### src/rtl/input_router_pkt.sv
// Per-input-port route computation for the NoC router: dimension-ordered routing of head flits,
// per-VC packet tracking so body/tail flits reuse the head's route, and protocol error pulses.
module input_router_pkt #(
  parameter int unsigned ROUTER_X_ID = 0,
  parameter int unsigned ROUTER_Y_ID = 0,
  parameter int unsigned X_WIDTH     = 2,
  parameter int unsigned Y_WIDTH     = 2,
  parameter int unsigned N_VC        = 3,
  parameter int unsigned LEN_WIDTH   = 8,
  parameter int unsigned ROUTING_ALG = 0,
  localparam int unsigned VCW        = (N_VC > 1) ? $clog2(N_VC) : 1
) (
  input  logic                 clk,
  input  logic                 arst,
  input  logic                 flit_valid_i,
  input  logic                 flit_ready_i,
  input  logic [1:0]           flit_type_i,
  input  logic [VCW-1:0]       flit_vc_i,
  input  logic [X_WIDTH-1:0]   x_dest_i,
  input  logic [Y_WIDTH-1:0]   y_dest_i,
  input  logic [LEN_WIDTH-1:0] pkt_len_i,
  output logic [4:0]           route_o,
  output logic [N_VC-1:0]      vc_busy_o,
  output logic                 err_orphan_o,
  output logic                 err_head_o,
  output logic                 err_len_o,
  output logic [VCW-1:0]       err_vc_o
);

  localparam logic [4:0] R_LOCAL = 5'b10000;
  localparam logic [4:0] R_EAST  = 5'b01000;
  localparam logic [4:0] R_WEST  = 5'b00100;
  localparam logic [4:0] R_SOUTH = 5'b00010;
  localparam logic [4:0] R_NORTH = 5'b00001;

  localparam logic [X_WIDTH-1:0]   X_ID    = X_WIDTH'(ROUTER_X_ID);
  localparam logic [Y_WIDTH-1:0]   Y_ID    = Y_WIDTH'(ROUTER_Y_ID);
  localparam logic [LEN_WIDTH-1:0] LEN_ONE = LEN_WIDTH'(1);

  typedef enum logic {IDLE, ACTIVE} vc_state_t;

  vc_state_t            state_q [N_VC];
  vc_state_t            state_d [N_VC];
  logic [LEN_WIDTH-1:0] cnt_q   [N_VC];
  logic [LEN_WIDTH-1:0] cnt_d   [N_VC];
  logic [4:0]           rtab_q  [N_VC];
  logic [4:0]           rtab_d  [N_VC];

  logic           err_orphan_d, err_head_d, err_len_d;
  logic [VCW-1:0] err_vc_d;
  logic           vc_ok, is_head, is_tail, accept;
  logic           sel_active;
  logic [4:0]     sel_route, head_route;

  // Dimension-ordered route for a head flit; unsigned coordinate compares.
  function automatic logic [4:0] calc_route(input logic [X_WIDTH-1:0] x,
                                            input logic [Y_WIDTH-1:0] y);
    logic [4:0] r;
    if (x == X_ID && y == Y_ID)  r = R_LOCAL;
    else if (ROUTING_ALG == 0) begin
      if (x > X_ID)              r = R_SOUTH;
      else if (x < X_ID)         r = R_NORTH;
      else                       r = (y < Y_ID) ? R_WEST : R_EAST;
    end else begin
      if (y > Y_ID)              r = R_EAST;
      else if (y < Y_ID)         r = R_WEST;
      else                       r = (x < X_ID) ? R_NORTH : R_SOUTH;
    end
    return r;
  endfunction

  // Decode of the presented flit and lookup of its VC's stored context.
  always_comb begin
    vc_ok      = {1'b0, flit_vc_i} < (VCW+1)'(N_VC);
    is_head    = (flit_type_i == 2'b00);
    is_tail    = (flit_type_i == 2'b10);
    accept     = flit_valid_i & flit_ready_i & vc_ok;
    head_route = calc_route(x_dest_i, y_dest_i);
    sel_active = 1'b0;
    sel_route  = '0;
    for (int v = 0; v < int'(N_VC); v++) begin
      if (flit_vc_i == VCW'(v)) begin
        sel_active = (state_q[v] == ACTIVE);
        sel_route  = rtab_q[v];
      end
    end
    route_o = '0;
    if (flit_valid_i && vc_ok) begin
      if (is_head)         route_o = head_route;
      else if (sel_active) route_o = sel_route;
    end
  end

  // Per-VC next-state logic; only the addressed VC moves, and only on accept.
  always_comb begin
    err_orphan_d = 1'b0;
    err_head_d   = 1'b0;
    err_len_d    = 1'b0;
    err_vc_d     = err_vc_o;
    for (int v = 0; v < int'(N_VC); v++) begin
      state_d[v] = state_q[v];
      cnt_d[v]   = cnt_q[v];
      rtab_d[v]  = rtab_q[v];
      if (accept && flit_vc_i == VCW'(v)) begin
        if (is_head) begin
          err_head_d = (state_q[v] == ACTIVE);
          rtab_d[v]  = head_route;
          cnt_d[v]   = pkt_len_i;
          state_d[v] = (pkt_len_i != '0) ? ACTIVE : IDLE;
        end else if (state_q[v] == IDLE) begin
          err_orphan_d = 1'b1;
        end else if (is_tail) begin
          err_len_d  = (cnt_q[v] != LEN_ONE);
          state_d[v] = IDLE;
        end else if (cnt_q[v] == LEN_ONE) begin
          err_len_d  = 1'b1;
          state_d[v] = IDLE;
        end else begin
          cnt_d[v] = cnt_q[v] - LEN_ONE;
        end
      end
    end
    if (err_orphan_d || err_head_d || err_len_d) err_vc_d = flit_vc_i;
  end

  always_ff @(posedge clk or posedge arst) begin
    if (arst) begin
      for (int v = 0; v < int'(N_VC); v++) begin
        state_q[v] <= IDLE;
        cnt_q[v]   <= '0;
        rtab_q[v]  <= '0;
      end
      err_orphan_o <= 1'b0;
      err_head_o   <= 1'b0;
      err_len_o    <= 1'b0;
      err_vc_o     <= '0;
    end else begin
      for (int v = 0; v < int'(N_VC); v++) begin
        state_q[v] <= state_d[v];
        cnt_q[v]   <= cnt_d[v];
        rtab_q[v]  <= rtab_d[v];
      end
      err_orphan_o <= err_orphan_d;
      err_head_o   <= err_head_d;
      err_len_o    <= err_len_d;
      err_vc_o     <= err_vc_d;
    end
  end

  always_comb begin
    for (int v = 0; v < int'(N_VC); v++) vc_busy_o[v] = (state_q[v] == ACTIVE);
  end

endmodule

### config.mk
export PLATFORM = ihp-sg13g2
export DESIGN_NAME = input_router_pkt
export DESIGN_NICKNAME = d
export VERILOG_FILES = /design/src/rtl/input_router_pkt.sv
export SDC_FILE = /design/constraint.sdc
export NUM_CORES = 1
export LEC_CHECK = 0
export ABC_AREA = 1
export BUFFER_PORTS_ARGS = -buffer_cell sg13g2_buf_2
export CAP_MARGIN = 40
export CORE_ASPECT_RATIO = 1.5
export CORE_MARGIN = 20
export CORE_UTILIZATION = 50
export DETAILED_ROUTE_END_ITERATION = 7
export GPL_ROUTABILITY_DRIVEN = 0
export PLACE_DENSITY = 0.69
export SKIP_CTS_REPAIR_TIMING = 1
export SLEW_MARGIN = 20
export SYNTH_ARGS = -nofsm -noshare
export SYNTH_HDL_FRONTEND = slang
export SYNTH_SLANG_ARGS = --single-unit
export TNS_END_PERCENT = 10
### constraint.sdc
create_clock -name clk -period 2.25 [get_ports clk]
set_input_delay 0.45 -clock clk [delete_from_list [all_inputs] [get_ports clk]]
set_output_delay 0.45 -clock clk [all_outputs]
set_load 0.01 [all_outputs]
==> impl_results.md, run 1 <==
* Crit-path max cell delay at 0.14 ns
* Post-Syn Area at 0.00440 mm²
* Total Wirelength at 8.83 mm
* Io pins at 33
* Clock Power Share at 15.5%
* Buf+Inv Stages, Crit Path at 3
* Startpoint Class: primary input
* Register area share after synthesis at 45.6%
* Routed Antenna Nets at 0
* Post-route DRC violation count at 0
* Utilization after layout at 58.3%
* VDD IR max at 0.00324 V
* Ant diodes at 0
* Die Span Y at 155 µm
* Via Count at 2281
* Pwr/cell area at 436 mW/mm²
* Status: finished, final reports clean
* Min cycle time layout at 1.77 ns
* R2R Path End: cnt_q[10]
* Routed wire per std cell at 23.9 µm
* Num tapcells at 0
* Starting Density at 52.6%
* Crit path max fanout at 6
* Critical path class: primary input to output port
* Pre-CTS setup slack at 0.489 ns
* Worst-case reg-to-reg path depth at 9
* Max-cap violations at 0
* Commonest non-fill, non-tap cells in the layout: 47 x nand2_1, 41 x dfrbpq_1, 40 x nor2_1
* Drt first-iter violations at 133
* TritonCTS Buffers at 9
* TritonCTS Sinks at 41
* First-pass GRT wire length at 14.1 mm
* Hpwl dp at 7.06 mm
* Clock Skew at 0.00512 ns
* All-layer global routing usage at 7.10%
* Setup tns final at 0 ns
* LEAKAGE at 234 nW
* Root Buffer: buf_4
* CP required at 1.80 ns
* Final worst slack at 0.476 ns
* Hold-critical path depth at 2
* Worst-Skew Late Latency at 0.23 ns
* Yosys cell types at 30
* Hold endpoint: cnt_q[13]
* Wl on Metal2 at 5.16 mm
* Internal at 1.59 mW
* Mapped Cells at 313
* CP cell instances: buf_2 > buf_1 > nor2_2 > nand2_1 > nand3_1 > and2_1 > nand2_1 > a21oi_1 > buf_2
* R2r setup slk at 0.95 ns
* Syn avg cell area at 14.1 µm²
* Max_slew headroom at 90.7%
* Ys Warns at 1
* Row count at 29
* Die Span X at 117 µm
* Port Buffers at 30
* Hold WC Path Type: register to register
* Switching Power at 0.533 mW
* Routed Metal3 length at 3.38 mm
* CTS Buffer Depth at 2
* Predominant post-synthesis flop cell: dfrbpq_1
* RSZ-0062 raised after global routing: false
* H-tree levels at 3
* Vias/cell at 6.16
* HP Start: cnt_q[13]
* Sequential power share at 63.3%
* Synthesis-stage register bit count at 41
* CP endpoint kind: output port
* Fill cells at 494
* Max-fanout violation count at 0
* Min Hold Slack at 0.301 ns
* Most common cell after layout, fill and taps aside: nand2_1
* Fmax at 564 MHz
* Vias in the first global route at 2238
* Largest net degree at the start of global routing at 9
* CP max-delay cell: buf_1
* Comb power frac at 21.3%
* Core area at 0.00837 mm²
* DR pass1 iterations at 4
* Overflow after GRT at 0
* Switch share at 25.1%
* TritonCTS clock tree: built
* Antenna violations before repair at 0
* Data arrival time of the critical path at 1.32 ns
* Post-route clock period utilization at 78.9%
* Final hold vios at 0
* Metal4 WL post-DR at 301 µm
* DIE AREA at 0.0181 mm²
* Share of cells above drive strength 1 at 15.1%
* Delay-heaviest family, CP: simple AND/OR/NAND/NOR gates
* Clock-pin slew on the worst setup and hold paths at 0.04 ns
* Setup Viol. Count Final at 0
* R2R Path Start: cnt_q[12]
* Overall power at 2.13 mW
* Max-slew violation count at 0
* Worst-margin pin slew at 0.233 ns
* Area grow syn2layout at 10.7%
* Nets@finish at 385
-- Yosys cell counts (5+ instances only) --
library cell   n  area share [%]
dfrbpq_1      41              46
nand2_2        5             1.2
mux2_1         6             2.5
nor2_1        40             6.6
o21ai_1       29             6.0
nor2b_1        8             1.6
buf_1          6            0.99
nor2_2         5             1.2
nand3_1       29             6.0
nand2_1       47             7.7
inv_1         27             3.3
a21oi_1       34             7.0
xnor2_1        8             2.6
-- through the flow --
stage               instance area, µm²  instances
floorplan                         4410        314
global placement                  4700        354
detailed placement                4700        354
CTS                               4870        370
global route                      4870        370
finish                            4870        370
-- power groups by stage --
stage,sequential (mW),combinational (mW),clock [mW]
detailed placement,1.36,0.446,0
CTS,1.35,0.453,0.341
global route,1.36,0.511,0.369
finish,1.35,0.452,0.329
global placement,1.35,0.435,0
floorplan,1.33,0.336,0
-- how the worst max path moves through the flow --
| stage | slack [ns] | to | startpoint | cells past startpoint |
|---|---|---|---|---|
| 3_5_place_dp | 0.49 | route_o[1] | flit_vc_i[1] | 9 |
| 3_3_place_gp | 0.51 | cnt_q[9] | flit_vc_i[0] | 10 |
| 5_1_grt | 0.37 | route_o[3] | flit_vc_i[1] | 9 |
| 2_1_floorplan | 0.75 | route_o[1] | flit_type_i[0] | 6 |
| 4_1_cts | 0.48 | route_o[1] | flit_vc_i[1] | 9 |
| 6_report | 0.48 | route_o[4] | flit_vc_i[1] | 9 |
-- cell type report --
cell class              count  area, µm²  share of cell area [%]
tie cells                   2       14.5                   0.298
inverters                  32        191                    3.91
repair buffers             49        410                    8.41
clock inverters             7       38.1                   0.782
clock buffers               9        131                    2.68
multi-input cells         230       2080                    42.7
flip-flops and latches     41       2010                    41.2
-- worst min-delay path, stage by stage, from the launching register on --
cell and delay [ns]:
dfrbpq_1 0.18, nand2_1 0.04, nand2_1 0.05
-- registers in the layout (all words and copies together), names as in the netlist --
| signal | count |
|---|---|
| err_orphan_o | 1 |
| err_vc_o | 2 |
| rtab_q | 9 |
| err_head_o | 1 |
| cnt_q | 24 |
| vc_busy_o | 3 |
| err_len_o | 1 |
-- routing by layer --
layer / part of all wire [%] / global-route usage, %
Metal5: 0 / 0
Metal4: 3.4 / 0
Metal3: 38 / 9.38
Metal2: 58 / 20.6
-- kinds of logic after synthesis --
logic type | share of synthesized area [%]
buffers and inverters | 6.93
other | 0.165
multiplexers | 2.47
AND/OR/NAND/NOR | 28.0
flip-flops | 45.6
XOR/XNOR | 2.97
AO/OA/AOI/OAI | 13.8
Power figures use the tool's default switching activity.
==> run 2: changes to the inputs <==
--- a/config.mk
+++ b/config.mk
@@ -13,7 +13,7 @@
 export CORE_UTILIZATION = 50
 export DETAILED_ROUTE_END_ITERATION = 7
 export GPL_ROUTABILITY_DRIVEN = 0
-export PLACE_DENSITY = 0.69
+export PLACE_DENSITY = 0.71
 export SKIP_CTS_REPAIR_TIMING = 1
 export SLEW_MARGIN = 20
 export SYNTH_ARGS = -nofsm -noshare
==> constraint.sdc (replaced) <==
create_clock -name clk -period 1.5 [get_ports clk]
set_input_delay 0.3 -clock clk [delete_from_list [all_inputs] [get_ports clk]]
set_output_delay 0.3 -clock clk [all_outputs]
set_load 0.01 [all_outputs]
==> run 2 against run 1 <==
Net effect: die area unchanged; non-clock buffer count increased by 8; highest routed layer unchanged; register-to-register slack got worse by 0.74 ns; critical endpoint is now route_o[3]; setup slack got worse by 0.35 ns; largest power group unchanged; routed wire length decreased by 1.9%.
==> impl_results.md, run 2 (synthesis gave the netlist of run 1 again) <==
* Commonest non-fill, non-tap cells in the layout: 47 x nand2_1, 41 x dfrbpq_1, 40 x nor2_1
* CTS Buffer Depth at 2
* GRT Max-Usage Layer: Metal2
* R2r setup slk at 0.21 ns
* TritonCTS Buffers at 9
* First-pass GRT wire length at 13.7 mm
* VDD IR max at 0.00654 V
* Most common cell after layout, fill and taps aside: nand2_1
* LEAKAGE at 230 nW
* Final hold vios at 0
* Worst Setup SP: vc_busy_o[1]
* TritonCTS clock tree: built
* Antenna violations before repair at 0
* Startpoint Class: register
* Drt first-iter violations at 113
* Status: finished, final reports clean
* Metal2 Use GR at 20.3%
* Min cycle time layout at 1.37 ns
* Via Count at 2239
* Root Buffer: buf_4
* RSZ-0062 raised after global routing: false
* All-layer global routing usage at 6.86%
* Post-route clock period utilization at 91.3%
* Hpwl dp at 7.14 mm
* Fin area at 0.00495 mm²
* Largest net degree at the start of global routing at 9
* Max_slew headroom at 90.5%
* Max-fanout violation count at 0
* Area grow syn2layout at 12.4%
* Final Non-Filler Cells at 378
* Routed wire per std cell at 22.9 µm
* Pwr/cell area at 643 mW/mm²
* TritonCTS Sinks at 41
* Io pins at 33
* Clock-pin slew on the worst setup and hold paths at 0.04 ns
* Worst-case reg-to-reg path depth at 8
* Worst-margin pin slew at 0.237 ns
* Placed insts at 362
* Routed Antenna Nets at 0
* DR pass1 iterations at 4
* Routing usage on Metal3 at 8.80%
* Port Buffers at 30
* Die Span X at 117 µm
* Vias in the first global route at 2176
* Post-DP Area at 0.00478 mm²
* Crit-path max cell delay at 0.23 ns
* Nets@finish at 393
* Largest register FFs at 24
* Buf+Inv Stages, Crit Path at 1
* Metal4 usage at 0%
* Overall power at 3.18 mW
* Vias/cell at 5.92
* Data arrival time of the critical path at 1.07 ns
* H-tree levels at 3
* R2R Path Start: cnt_q[0]
* Starting Density at 52.6%
* Crit path max fanout at 4
* Total Wirelength at 8.67 mm
* Fmax at 730 MHz
* Ant diodes at 0
* Hold endpoint: cnt_q[13]
* Row count at 29
* Hold WC Path Type: primary input to register
* Max-slew violation count at 0
* R2R Path End: cnt_q[7]
* Num tapcells at 0
* Hold-critical path depth at 3
* HP Start: pkt_len_i[5]
* Die Span Y at 155 µm
* Clock Skew at 0.00492 ns
* DIE AREA at 0.0181 mm²
* Worst-Skew Late Latency at 0.23 ns
* CP dominant cell by count: nand3_1
* Setup tns final at 0 ns
* Top reg by flops: cnt_q
* Setup Viol. Count Final at 0
* Overflow after GRT at 0
* CP max-delay cell: dfrbpq_1
* Core area at 0.00837 mm²
* Post-route DRC violation count at 0
* Max-cap violations at 0
* CP cell instances: nand3_1 > nand3_1 > and2_1 > nand2_1 > a21oi_1 > buf_2
* CP endpoint kind: output port
* Share of cells above drive strength 1 at 16.1%
* Delay-heaviest family, CP: simple AND/OR/NAND/NOR gates
* CP required at 1.20 ns
* Critical path class: register to output port
==> run 2: report_power, final <==
part	internal, mW	switching (mW)	total (mW)
Clock	0.234	0.260	0.495
Sequential	1.87	0.149	2.02
Combinational	0.293	0.376	0.669
==> run 2: how the worst max path moves through the flow <==
stage                     slack, ns  depth (start not counted)    endpoint
after floorplan                0.28                          1    cnt_q[0]
after global placement         0.13                         10    cnt_q[6]
after detailed placement       0.11                         10    cnt_q[7]
after CTS                      0.14                          6  route_o[3]
after global routing           0.02                          6  route_o[1]
final                          0.13                          6  route_o[3]
==> run 2: tightest hold or removal path: stages <==
cell and delay, ns:
buf_2 0.07, o21ai_1 0.06, nand2_1 0.04
==> run 2: through the flow <==
step	hold slack (ns)	setup WS, ns	utilization, %
6_report	0.299	0.130	59.1
5_1_grt	0.285	0.0172	59.1
4_1_cts	0.288	0.137	59.1
3_5_place_dp	0.287	0.111	57.1
3_3_place_gp	0.281	0.127	57.1
2_1_floorplan	0.268	0.278	-
==> run 2: cell type report <==
class | instances | area, µm²
Inverter | 32 | 191
Clock buffer | 9 | 131
Fill cell | 497 | 3420
Sequential cell | 41 | 2010
Clock inverter | 7 | 38.1
Tie cell | 2 | 14.5
Multi-Input combinational cell | 230 | 2080
Timing Repair Buffer | 57 | 483
==> run 2: routing by layer <==
metal,wire length [µm],share of wire (%)
Metal2,5150,59
Metal3,3220,37
Metal4,295,3.4
Metal5,0,0
==> run 3: changes to the inputs <==
--- a/config.mk
+++ b/config.mk
@@ -5,7 +5,6 @@
 export SDC_FILE = /design/constraint.sdc
 export NUM_CORES = 1
 export LEC_CHECK = 0
-export ABC_AREA = 1
 export BUFFER_PORTS_ARGS = -buffer_cell sg13g2_buf_2
 export CAP_MARGIN = 40
 export CORE_ASPECT_RATIO = 1.5
==> run 3 against run 2 <==
Net effect: clock power hardly changed; non-clock buffer count is 8 higher; cell area is 1.1% higher.
==> impl_results.md, run 3 <==
* Status: finished, final reports clean
* Most common cell after layout, fill and taps aside: o21ai_1
* Overflow after GRT at 0
* Row count at 29
* Most frequent cells after synthesis: 49 x o21ai_1, 41 x dfrbpq_1, 21 x inv_1, 18 x a21oi_1
* Die Span Y at 155 µm
* Cell taking the most area after synthesis: dfrbpq_1
* Routed Antenna Nets at 0
* Port Buffers at 30
* Setup tns final at 0 ns
* Startpoint Class: primary input
* Io pins at 33
* Core area at 0.00837 mm²
* Min cycle time layout at 1.43 ns
* CTS Buffer Depth at 2
* Pre-CTS setup slack at 0.0879 ns
* R2R Path Start: cnt_q[11]
* Post-DP Area at 0.00483 mm²
* Post-route DRC violation count at 0
* Share of cells above drive strength 1 at 15.9%
* Utilization after layout at 59.8%
* Clock-pin slew on the worst setup and hold paths at 0.04 ns
* Vias/cell at 6.38
* Die Span X at 117 µm
* H-tree levels at 3
* Max-cap violations at 0
* Via Count at 2253
* Fin area at 0.00500 mm²
* RSZ-0062 raised after global routing: false
* Critical path class: primary input to output port
* TritonCTS clock tree: built
* First-pass GRT wire length at 14.3 mm
* Final worst slack at 0.0687 ns
* VDD IR max at 0.00529 V
* Worst-case reg-to-reg path depth at 7
* Crit path capture: route_o[1]
* Synthesis-stage register bit count at 41
* Data arrival time of the critical path at 1.13 ns
* Register area share after synthesis at 45.5%
* Top reg by flops: cnt_q
* DIE AREA at 0.0181 mm²
* Worst-margin pin slew at 0.240 ns
* Hold WC Path Type: primary input to register
* Starting Density at 52.7%
* R2r setup slk at 0.12 ns
* Total Wirelength at 8.76 mm
* Vias in the first global route at 2241
* Overall power at 2.74 mW
* Max-fanout violation count at 0
* Yosys cell types at 30
* Clock Skew at 0.00514 ns
* CP endpoint kind: output port
* Root Buffer: buf_4
* Hpwl dp at 6.94 mm
* Largest register FFs at 24
* DR pass1 iterations at 4
* Ant diodes at 0
* Area contributors post-synth: dfrbpq_1 46%, o21ai_1 10%, mux2_1 6.6%, a22oi_1 3.9%, a21oi_1 3.7%
* Ys Warns at 1
* Crit path max fanout at 6
* Nets@finish at 368
* Pwr/cell area at 548 mW/mm²
* Synth top area share at 45.5%
* All-layer global routing usage at 7.05%
* Antenna violations before repair at 0
* Post-Syn Area at 0.00441 mm²
* TritonCTS Sinks at 41
* Final hold vios at 0
* Max-slew violation count at 0
* Post-route clock period utilization at 95.4%
* Syn avg cell area at 15.4 µm²
* Routed wire per std cell at 24.8 µm
* R2R Path End: err_vc_o[0]
* Drt first-iter violations at 192
* Worst-Skew Late Latency at 0.23 ns
* Worst Setup SP: flit_vc_i[0]
* Commonest non-fill, non-tap cells in the layout: 49 x o21ai_1, 39 x dfrbpq_1, 37 x buf_2
* Mapped Cells at 286
* Largest net degree at the start of global routing at 9
* TritonCTS Buffers at 9
* Fmax at 699 MHz
* CP required at 1.20 ns
* Num tapcells at 0
* Area grow syn2layout at 13.3%
* Max_slew headroom at 90.4%
* LEAKAGE at 229 nW
* Most frequent cell after synthesis: o21ai_1
* Predominant post-synthesis flop cell: dfrbpq_1
* Setup Viol. Count Final at 0
[run 3: cell families (layout without fill, tap and decap cells)]
group	Yosys count	after routing	synth area share [%]
AND/OR/NAND/NOR	99	99	21.4
multiplexers	16	16	6.58
other	1	2	0.164
AO/OA/AOI/OAI	93	93	20.6
buffers and inverters	36	102	5.72
flip-flops	41	41	45.5
[run 3: per-stage QoR]
| stage | instances | hold slack [ns] |
|---|---|---|
| 2_1_floorplan | 287 | 0.282 |
| 3_3_place_gp | 337 | 0.295 |
| 3_5_place_dp | 337 | 0.301 |
| 4_1_cts | 353 | 0.261 |
| 5_1_grt | 353 | 0.246 |
| 6_report | 353 | 0.278 |
[run 3: layout make-up]
type	instances	area, µm²
Clock buffer	9	131
Clock inverter	7	38.1
Timing Repair Buffer	65	546
Multi-Input combinational cell	208	2140
Sequential cell	41	2010
Fill cell	482	3370
Tie cell	2	14.5
Inverter	21	114
[run 3: worst min-delay path by stage]
| stage | from | to | cells after the start |
|---|---|---|---|
| floorplan | cnt_q[15] | cnt_q[15] | 2 |
| global placement | cnt_q[7] | cnt_q[7] | 2 |
| detailed placement | cnt_q[7] | cnt_q[7] | 2 |
| CTS | flit_type_i[0] | err_len_o | 2 |
| global route | flit_type_i[0] | err_len_o | 2 |
| finish | flit_type_i[0] | err_len_o | 2 |
[run 3: where the power goes]
part | internal [mW] | switching, mW
registers | 1.72 | 0.146
clock network | 0.234 | 0.262
logic | 0.177 | 0.200
total | 2.13 | 0.608
[run 3: routing by layer]
layer / wire length [µm] / share of wire, % / vias up / global-route usage, %
Metal5: 0 / 0 / - / 0
Metal3: 3540 / 40 / 58 / 9.91
Metal4: 365 / 4.2 / 0 / 0
Metal2: 4860 / 55 / 1012 / 19.6
Metal1: - / - / 1183 / -
[run 3: worst max-delay path, cell delays in order]
cell and delay (ns):
buf_2 0.09, nor2b_2 0.18, a22oi_1 0.14, buf_1 0.11, nor3_1 0.10, a21oi_1 0.05, nor2_1 0.06, buf_2 0.09
